**src/rtl/half_adder_bit.sv**
```systemverilog
// Single-lane half-adder cell: sum and carry of two one-bit operands.
module half_adder_bit (
    input  logic a,
    input  logic b,
    output logic sum,
    output logic carry
);

    assign sum   = a ^ b;
    assign carry = a & b;

endmodule

```
**src/rtl/half_adder.sv**
```systemverilog
// WIDTH independent half-adder lanes with a combinational output, a valid-qualified
// register stage and a saturating count of transactions that produced a carry.
module half_adder #(
    parameter int WIDTH = 1,
    parameter int CNT_W = 16
) (
    input  logic             clk,
    input  logic             rst,
    input  logic [WIDTH-1:0] a,
    input  logic [WIDTH-1:0] b,
    input  logic             in_valid,
    output logic [WIDTH-1:0] sum,
    output logic [WIDTH-1:0] carry,
    output logic [WIDTH-1:0] sum_q,
    output logic [WIDTH-1:0] carry_q,
    output logic             out_valid,
    output logic [CNT_W-1:0] carry_cnt
);

    logic any_carry;
    logic cnt_full;

    for (genvar i = 0; i < WIDTH; i++) begin : g_lane
        half_adder_bit u_bit (
            .a     (a[i]),
            .b     (b[i]),
            .sum   (sum[i]),
            .carry (carry[i])
        );
    end

    assign any_carry = |carry;
    assign cnt_full  = (carry_cnt == {CNT_W{1'b1}});

    always_ff @(posedge clk or posedge rst) begin
        if (rst) begin
            sum_q     <= '0;
            carry_q   <= '0;
            out_valid <= 1'b0;
            carry_cnt <= '0;
        end else begin
            out_valid <= in_valid;
            if (in_valid) begin
                sum_q   <= sum;
                carry_q <= carry;
                // Saturate rather than wrap so a long run never reads as few carries.
                if (any_carry && !cnt_full) begin
                    carry_cnt <= carry_cnt + CNT_W'(1);
                end
            end
        end
    end

endmodule

```
**config.mk**
```make
export PLATFORM = asap7
export DESIGN_NAME = half_adder
export DESIGN_NICKNAME = d
export VERILOG_FILES = /design/src/rtl/half_adder_bit.sv /design/src/rtl/half_adder.sv
export SDC_FILE = /design/constraint.sdc
export NUM_CORES = 1
export LEC_CHECK = 0
export ABC_CLOCK_PERIOD_IN_PS = 650
export BUFFER_PORTS_ARGS = -buffer_cell BUFx2_ASAP7_75t_R
export CELL_PAD_IN_SITES_DETAIL_PLACEMENT = 1
export CELL_PAD_IN_SITES_GLOBAL_PLACEMENT = 2
export CORE_MARGIN = 2
export CORE_UTILIZATION = 38
export CORNER = TC
export DETAILED_ROUTE_END_ITERATION = 8
export HOLD_SLACK_MARGIN = 2.0
export PLACE_DENSITY_LB_ADDON = 0.1
export SETUP_SLACK_MARGIN = 5.0
export SLEW_MARGIN = 40
export SYNTH_ARGS = -nofsm -noshare
export SYNTH_HDL_FRONTEND = slang
export SYNTH_SLANG_ARGS = --single-unit
```
**constraint.sdc**
```tcl
# times in ps, capacitances in fF
create_clock -name clk -period 650 [get_ports clk]
set_input_delay 65 -clock clk [delete_from_list [all_inputs] [get_ports clk]]
set_output_delay 65 -clock clk [all_outputs]
set_load 5 [all_outputs]
```
==> key figures, run 1 <==
Synthesis
  – Mapped Cells: 101
  – Synth cell types: 22
  – Yosys Warn Count: 1
  – Syn_area_per_cell: 0.149 um^2
  – Mapped Area: 15.0 um^2
  – Register area share after synthesis: 48.0%
  – Flops & latches, synth: 19

Min path
  – Hold Path Class: in -> reg
  – Hold_sp: in_valid
  – Hold path cells: 1
  – Worst hold path endpoint: out_valid

Detailed routing
  – Post-DRT Antenna Nets: 0
  – Drt total wl: 303 um
  – Drt pass-1 iters: 2
  – Routed WL per cell: 1.60 um
  – DR vias: 1,010
  – Vias per std cell: 5.34
  – Initial drt markers: 18
  – DR DRC count: 0

GRT
  – Vias in the first global route: 1,004
  – Largest net degree at the start of global routing: 20
  – Global-route wire length before repair: 489 um
  – Total GRT Usage: 3.60%
  – Total gr overflow: 0

Floorplan
  – Core Area: 36.9 um^2
  – Initial Util: 40.7%
  – IO Count: 26
  – Num rows: 22
  – Die Ht: 10.3 um
  – Die area: 106 um^2
  – Die Width: 10.3 um

Job
  – Max-Cap Viols: 0

Critical path
  – CP required: 681 ps
  – Startpoint types: flop
  – WP data arrival: 328 ps
  – Worst R2R Start: carry_cnt[7]
  – CP Class: reg -> reg
  – CP Capture Type: flop
  – R2r endpoint: carry_cnt[4]
  – R2R depth: 4
  – CP Max Fanout: 12
  – Flop2flop setup slack: 353 ps

Power
  – Internal power: 0.0855 mW
  – Worst vdd ir: 1.87 mV
  – Combinational power share: 46.3%
  – Clock power share: 11.0%
  – Leak: 12.5 nW
  – Net Sw Frac: 44.3%
  – Sequential power share: 42.7%
  – NetSw: 0.0681 mW
  – Pwr Density: 8120 mW/mm^2

STA
  – Worst-Margin Slew: 161 ps
  – Final Skew: 3.97 ps
  – RSZ-0062 raised after global routing: no
  – Endpoints failing setup: 0
  – Slew Limit Headroom: 49.7%
  – Fmax: 3370 MHz
  – Min Tclk post-route: 297 ps
  – TNS Setup: 0 ps
  – Final Cycle Share: 45.6%
  – Hold Vio Cnt, Final: 0
  – Fin. max-slew vios: 0

Finish
  – Number of fill cells in the layout: 275
  – Multi-input gate area: 6.39 um^2
  – Register Area: 7.20 um^2
  – Final nets: 151
  – Layout cell share with drive strength beyond 1: 35.2%
  – Layout area overhead: 26.0%
  – Antenna Cells: 0
  – Layout Cells excl Fill: 189

Clocking
  – CTS tree: done
  – Post-CTS Hold Buffers: 0
  – CTS-repair resized insts: 0
  – Setup bufs post-CTS: 0
  – Worst skew pair latency: 46 ps
  – Num CTS Buffers: 3
  – CTS H-tree lvls: 1
  – Root Driver: BUFx2
  – Worst-path clk slew: 33 ps
  – Clk buf depth: 2
  – Clk sinks: 19

Place
  – Routability cong.: 0.497
  – Dpl hpwl: 249 um
  – Placed Cells: 185
  – # port buffers: 25

Run status
  – Status: finished clean
state kept, by name, summed over array words and instances (netlist names):
name and flops:
carry_cnt 16, carry_q 1, out_valid 1, sum_q 1
logic make-up (layout without fill, tap and decap cells):
group / count (synthesis) / in the layout / synth area share, %
AO/OA/AOI/OAI: 9 / 9 / 6.61
other: 1 / 19 / 0.292
XOR/XNOR: 16 / 16 / 17.3
buffers and inverters: 28 / 54 / 9.14
flip-flops: 19 / 19 / 48.0
AND/OR/NAND/NOR: 28 / 28 / 18.7
routing by layer:
layer  track usage, %  up-vias  wire length (um)
M2               8.01      565               136
M5               1.15        0                 8
M6                  0        0                 0
M1                  -      393                 -
M7                  0        -                 0
M4               1.78       13                22
M3               6.67       39               135
area by class of cell:
cell class / instances / share of cell area [%]
well taps: 44 / 6.78
tie cells: 19 / 4.39
multi-input cells: 53 / 33.8
inverters: 25 / 5.78
flip-flops and latches: 19 / 38.1
repair buffers: 25 / 9.64
clock buffers: 4 / 1.54
synth_stat cells:
| cell | instances | area share (%) |
|---|---|---|
| OR5x1 | 3 | 2.3 |
| OA211x2 | 5 | 3.9 |
| NAND2x1 | 3 | 1.7 |
| AND3x1 | 5 | 2.9 |
| BUFx4f | 1 | 0.78 |
| OR3x1 | 1 | 0.58 |
| BUFx2 | 1 | 0.49 |
| INVx1 | 25 | 7.3 |
| NOR3x1 | 1 | 1.1 |
| DFFASRHQNx1 | 19 | 48 |
| OR2x2 | 1 | 0.58 |
| BUFx3 | 1 | 0.58 |
| OA21x2 | 2 | 1.4 |
| TIEHIx1 | 1 | 0.29 |
| XNOR2x1 | 2 | 2.3 |
| OR4x1 | 7 | 4.8 |
| XOR2x2 | 1 | 1.1 |
| AO21x1 | 1 | 0.58 |
| NOR2x1 | 4 | 2.3 |
| AND5x1 | 3 | 2.3 |
| XNOR2x2 | 13 | 14 |
| OAI21x1 | 1 | 0.78 |
stage by stage:
step | hold WS, ps | utilization, % | area [um^2] | setup WS, ps | total power [mW]
global route | 15.7 | 51.3 | 18.9 | 344 | 0.160
finish | 17.3 | 51.3 | 18.9 | 353 | 0.154
detailed placement | 59.0 | 50.5 | 18.6 | 357 | 0.139
global placement | 58.3 | 50.5 | 18.6 | 359 | 0.138
floorplan | 54.6 | - | 15.8 | 372 | 0.123
CTS | 16.3 | 51.3 | 18.9 | 354 | 0.156
critical path, stage by stage (launching register included):
cell	delay, ps
DFFASRHQNx1	81
OR4x1	50
OR4x1	71
OA211x2	49
XNOR2x2	29
worst max-delay path by stage:
| stage | endpoint | startpoint | slack (ps) | cells past startpoint |
|---|---|---|---|---|
| 2_1_floorplan | carry_cnt[14] | carry_cnt[1] | 372 | 5 |
| 3_3_place_gp | carry_cnt[12] | carry_cnt[1] | 359 | 4 |
| 3_5_place_dp | carry_cnt[14] | carry_cnt[1] | 357 | 4 |
| 4_1_cts | carry_cnt[1] | carry_cnt[7] | 354 | 4 |
| 5_1_grt | carry_cnt[1] | carry_cnt[7] | 344 | 4 |
| 6_report | carry_cnt[4] | carry_cnt[7] | 353 | 4 |
power by group through the flow:
stage,clock network [mW],logic [mW],registers (mW)
final,0.0169,0.0711,0.0656
after global routing,0.0181,0.0750,0.0671
after CTS,0.0173,0.0725,0.0657
after detailed placement,0,0.0724,0.0669
after global placement,0,0.0717,0.0666
after floorplan,0,0.0616,0.0611
placed cells by master (no fill, tap or decap), types with 2 or more instances in the layout:
cell         Yosys  final
AND3x1           5      5
TIEHIx1          1     19
XNOR2x2         13     13
NAND2x1          3      3
AND5x1           3      3
XNOR2x1          2      2
OA211x2          5      5
DFFASRHQNx1     19     19
INVx1           25     25
BUFx2            1     29
OA21x2           2      2
OR4x1            7      7
NOR2x1           4      4
OR5x1            3      3
No activity file was read; power rests on OpenSTA's default activity.
==> run 2: changes to the inputs <==
ABC_AREA = 1   (was default)
ABC_CLOCK_PERIOD_IN_PS = 300   (was 650)
CORE_UTILIZATION = 36   (was 38)
clock period = 300 ps   (was 650 ps; I/O delays follow)
==> key figures, run 2 <==
GRT
  – Global-route wire length before repair: 613 um
  – Vias in the first global route: 1,337
  – Largest net degree at the start of global routing: 20
  – Total gr overflow: 0
  – Total GRT Usage: 3.76%

Synthesis
  – Flops & latches, synth: 19
  – Yosys Warn Count: 1
  – Main synth FF type: DFFASRHQNx1
  – Syn_area_per_cell: 0.133 um^2
  – Commonest cells in the synthesized netlist: INVx1 (30), NOR2x1 (24), NAND2x1 (22), DFFASRHQNx1 (19), XOR2x2 (12)
  – Synth cell types: 18
  – Cell taking the most area after synthesis: DFFASRHQNx1
  – Asr flop ratio synth: 100%
  – Register area share after synthesis: 37.4%
  – Area share of the largest cell type after synthesis: 37.4%
  – Top cells by area, synth: DFFASRHQNx1 (37%), NOR2x1 (11%), NAND2x1 (10%)
  – Mapped Area: 19.3 um^2
  – Top-count cell post-synth: INVx1
  – Mapped Cells: 145

Place
  – # port buffers: 25
  – Routability cong.: 0.555
  – Dpl hpwl: 315 um
  – Placed Cells: 241

Critical path
  – CP required: 331 ps
  – Slowest CP cell: DFFASRHQNx1
  – Critical path cell sequence: NOR2x2, NAND2x2, NOR2x2, AOI21x1, BUFx3, NOR2x1, AOI21x1
  – Startpoint types: flop
  – Max stage delay on crit path: 86 ps
  – CP Max Fanout: 10
  – CP Capture Type: flop
  – WP data arrival: 303 ps
  – CP Class: reg -> reg

Floorplan
  – Die Ht: 11.3 um
  – Initial Util: 37.9%
  – Die Width: 11.3 um
  – Die area: 128 um^2
  – Num rows: 26
  – IO Count: 26
  – Core Area: 50.8 um^2

STA
  – Final Cycle Share: 90.9%
  – Slew Limit Headroom: 46.7%
  – Fin. max-slew vios: 0
  – Hold Vio Cnt, Final: 0
  – Final Skew: 3.90 ps
  – Endpoints failing setup: 0
  – Final Hold Slack: 16.4 ps
  – RSZ-0062 raised after global routing: no
  – Worst-Margin Slew: 170 ps
  – TNS Setup: 0 ps
  – Fmax: 3670 MHz
  – Min Tclk post-route: 273 ps

Power
  – Worst vdd ir: 2.36 mV
  – Pwr Density: 13,700 mW/mm^2
  – Design Power: 0.326 mW
  – Leak: 15.4 nW

Clocking
  – Clk sinks: 19
  – Worst skew pair latency: 47 ps
  – Clk buf depth: 2
  – Num CTS Buffers: 3
  – CTS tree: done
  – Post-CTS Hold Buffers: 2
  – CTS-repair resized insts: 0
  – Worst-path clk slew: 37 ps
  – CTS H-tree lvls: 1
  – Setup bufs post-CTS: 0
  – Root Driver: BUFx2

Detailed routing
  – Initial drt markers: 13
  – DR DRC count: 0
  – M4 wire length: 27 um
  – Routed M2 length: 140 um
  – M3 WL post-DR: 190 um
  – Vias per std cell: 4.99
  – Drt total wl: 376 um
  – Routed WL per cell: 1.52 um
  – DR vias: 1,233
  – Post-DRT Antenna Nets: 0
  – Drt pass-1 iters: 4

Finish
  – Max reg flops: 16
  – Number of fill cells in the layout: 360
  – Most frequent cells in the layout: INVx1 (30), BUFx2 (30), NOR2x1 (24)
  – Final nets: 201
  – Antenna Cells: 0
  – Layout area overhead: 23.3%
  – Layout cell share with drive strength beyond 1: 27.7%
  – Layout Utilization: 46.8%
  – Top reg by flops: carry_cnt
  – Layout Cells excl Fill: 247

Run status
  – Status: finished clean

Job
  – Max-Cap Viols: 0

Min path
  – Hold Path Class: in -> reg
run 2: layout make-up:
cell class / count / area (um^2) / share of cell area, %
clock buffers: 4 / 0.423 / 1.78
inverters: 31 / 1.39 / 5.83
multi-input cells: 91 / 10.1 / 42.4
flip-flops and latches: 19 / 7.20 / 30.3
well taps: 52 / 1.52 / 6.38
tie cells: 19 / 0.831 / 3.50
repair buffers: 31 / 2.32 / 9.76
run 2: path summary, 6_finish.rpt:
| check | start | end | slack, ps | cells after the start |
|---|---|---|---|---|
| max | carry_cnt[1] | carry_cnt[14] | 27 | 7 |
| min | in_valid | out_valid | 16 | 3 |
| max reg2reg | carry_cnt[1] | carry_cnt[14] | 27 | 7 |
| min reg2reg | carry_cnt[15] | carry_cnt[15] | 61 | 1 |
| max in group asynchronous | rst | carry_cnt[13] | 251 | 2 |
| min in group asynchronous | rst | carry_cnt[5] | 17 | 2 |
run 2: kinds of logic (layout without fill, tap and decap cells):
logic type / Yosys count / after routing / share of synthesized area (%)
simple gates: 60 / 60 / 31.4
buf+inv: 34 / 66 / 10.1
compound gates: 19 / 19 / 10.9
flops: 19 / 19 / 37.4
xor+xnor: 12 / 12 / 9.99
other cells: 1 / 19 / 0.227
run 2: worst max-delay path, delay by kind of cell (launching register included):
family / cells / cell delay (ps)
flip-flops: 1 / 86
AO/OA/AOI/OAI: 2 / 32
AND/OR/NAND/NOR: 4 / 98
buffers and inverters: 1 / 36
run 2: per-layer routing:
| layer | global-route usage (%) | vias to the layer above | share of wire (%) |
|---|---|---|---|
| M7 | 0 | - | 0 |
| M5 | 1.15 | 0 | 4.8 |
| M2 | 7.06 | 670 | 37 |
| M4 | 1.75 | 19 | 7.2 |
| M6 | 0 | 0 | 0 |
| M3 | 8.26 | 36 | 51 |
| M1 | - | 508 | - |
run 2: per-stage QoR:
stage | setup WS (ps) | instance area (um^2)
floorplan | 40.9 | 20.0
global placement | 32.2 | 23.2
CTS | 23.3 | 23.8
detailed placement | 27.5 | 23.2
finish | 27.4 | 23.8
global route | 15.3 | 23.8
run 2: where the power goes:
part	total, mW	internal (mW)	switching [mW]	leakage [nW]
Clock	0.0498	0.0243	0.0255	0.512
Sequential	0.117	0.0898	0.0276	3.31
Combinational	0.159	0.0624	0.0965	11.5
==> run 3: changes to the inputs <==
ABC_CLOCK_PERIOD_IN_PS = 345   (was 300)
CORE_UTILIZATION = 39   (was 36)
clock period = 345 ps   (was 300 ps; I/O delays follow)
==> key figures, run 3 (synthesis gave the netlist of run 2 again) <==
Run status
  – Status: finished clean

GRT
  – GRT M4 Usage: 1.34%
  – Largest net degree at the start of global routing: 20
  – Global route hottest layer: M2
  – M2 usage: 8.01%
  – Total gr overflow: 0
  – Total GRT Usage: 3.84%
  – M3 usage: 7.57%
  – Global-route wire length before repair: 599 um
  – Vias in the first global route: 1,256

Power
  – Design Power: 0.281 mW
  – Worst vdd ir: 2.08 mV
  – Leak: 15.2 nW
  – Pwr Density: 11,900 mW/mm^2

Critical path
  – Buf+Inv Stages, Crit Path: 1
  – CP top delay family: simple AND/OR/NAND/NOR gates
  – Critical path cell sequence: NOR2x2, NAND2x2, NOR2x1, AOI21x1, BUFx6f, NOR2x1, AOI21x1
  – Startpoint types: flop
  – Slowest CP cell: DFFASRHQNx1
  – CP Capture Type: flop
  – Max stage delay on crit path: 89 ps
  – CP required: 376 ps
  – WP data arrival: 319 ps
  – CP Max Fanout: 17
  – CP Class: reg -> reg

Finish
  – Final instance area: 23.6 um^2
  – Antenna Cells: 0
  – Register Area: 7.20 um^2
  – Layout Cells excl Fill: 243
  – Most frequent cells in the layout: INVx1 (30), BUFx2 (30), NOR2x1 (24)
  – Layout cell share with drive strength beyond 1: 26.9%
  – Multi-input gate area: 10.1 um^2
  – Top reg by flops: carry_cnt
  – Layout area overhead: 22.4%
  – Final nets: 199
  – Max reg flops: 16
  – Number of fill cells in the layout: 342

STA
  – Hold Vio Cnt, Final: 0
  – Final Skew: 3.56 ps
  – Final worst slack: 57.6 ps
  – Endpoints failing setup: 0
  – Fin. max-slew vios: 0
  – Fmax: 3480 MHz
  – RSZ-0062 raised after global routing: no
  – TNS Setup: 0 ps
  – Min Tclk post-route: 287 ps
  – Final Cycle Share: 83.3%
  – Worst-Margin Slew: 166 ps
  – Slew Limit Headroom: 48.2%

Detailed routing
  – Post-DRT Antenna Nets: 0
  – DR DRC count: 0
  – Initial drt markers: 17
  – Routed WL per cell: 1.53 um
  – Drt total wl: 373 um
  – Drt pass-1 iters: 4
  – Vias per std cell: 5.26
  – DR vias: 1,278

Clocking
  – CTS H-tree lvls: 1
  – CTS-repair resized insts: 0
  – Setup bufs post-CTS: 0
  – Num CTS Buffers: 3
  – Worst skew pair latency: 48 ps
  – CTS tree: done
  – Clk sinks: 19
  – Root Driver: BUFx2
  – Clk buf depth: 2
  – Worst-path clk slew: 37 ps

Floorplan
  – Die Ht: 11.0 um
  – Core Area: 47.0 um^2
  – Initial Util: 41.0%
  – IO Count: 26
  – Die area: 122 um^2
  – Num rows: 25
  – Die Width: 11.0 um

Place
  – Routability cong.: 0.522
  – Placed Cells: 237
  – Dpl hpwl: 305 um
  – # port buffers: 25
  – Dpl cell area: 23.0 um^2
  – Worst Setup Slack post-DPL: 63.1 ps

Min path
  – Hold Path Class: in -> async

Job
  – Max-Cap Viols: 0
==> run 3: cell count changes in the layout (fill, tap and decap cells not counted), sizes merged <==
cell / change
BUF: -2
==> run 3: worst paths after layout <==
| check | startpoint | endpoint | cells past startpoint | slack, ps |
|---|---|---|---|---|
| worst max register to register | carry_cnt[9] | carry_cnt[6] | 7 | 58 |
| worst max-delay path | carry_cnt[9] | carry_cnt[6] | 7 | 58 |
| max in group asynchronous | rst | carry_cnt[12] | 2 | 294 |
| min in group clk | in_valid | out_valid | 3 | 21 |
| worst min register to register | carry_cnt[15] | carry_cnt[15] | 1 | 61 |
| worst min-delay path | rst | carry_cnt[2] | 2 | 21 |
==> run 3: layout make-up <==
class / count / share of cell area [%]
tie: 19 / 3.53
clock buffer: 4 / 1.79
tap: 50 / 6.18
timing repair buffer: 29 / 9.34
inverter: 31 / 5.88
multi-input combinational: 91 / 42.7
sequential: 19 / 30.6
==> run 3: metrics by stage <==
step	hold slack, ps	utilization, %
after global routing	18.7	50.1
after detailed placement	45.1	48.9
after CTS	19.4	50.1
after floorplan	24.1	-
final	21.2	50.1
after global placement	44.7	48.9
==> run 3: repair_timing <==
action	CTS	global route
hold buffers	2	0
hold endpoints to repair	1	0
setup endpoints to repair	0	0
==> run 3: per-layer routing <==
metal	wire length, um	part of all wire (%)
M6	0	0
M5	23	6.2
M2	151	40
M3	181	49
M4	17	4.6
M7	0	0
==> run 3: power breakdown <==
group	switching, mW	total, mW	internal [mW]	leakage (nW)
sequential	0.0269	0.105	0.0781	3.31
clock	0.0228	0.0439	0.0211	0.512
combinational	0.0802	0.132	0.0522	11.4
total	0.130	0.281	0.151	15.2
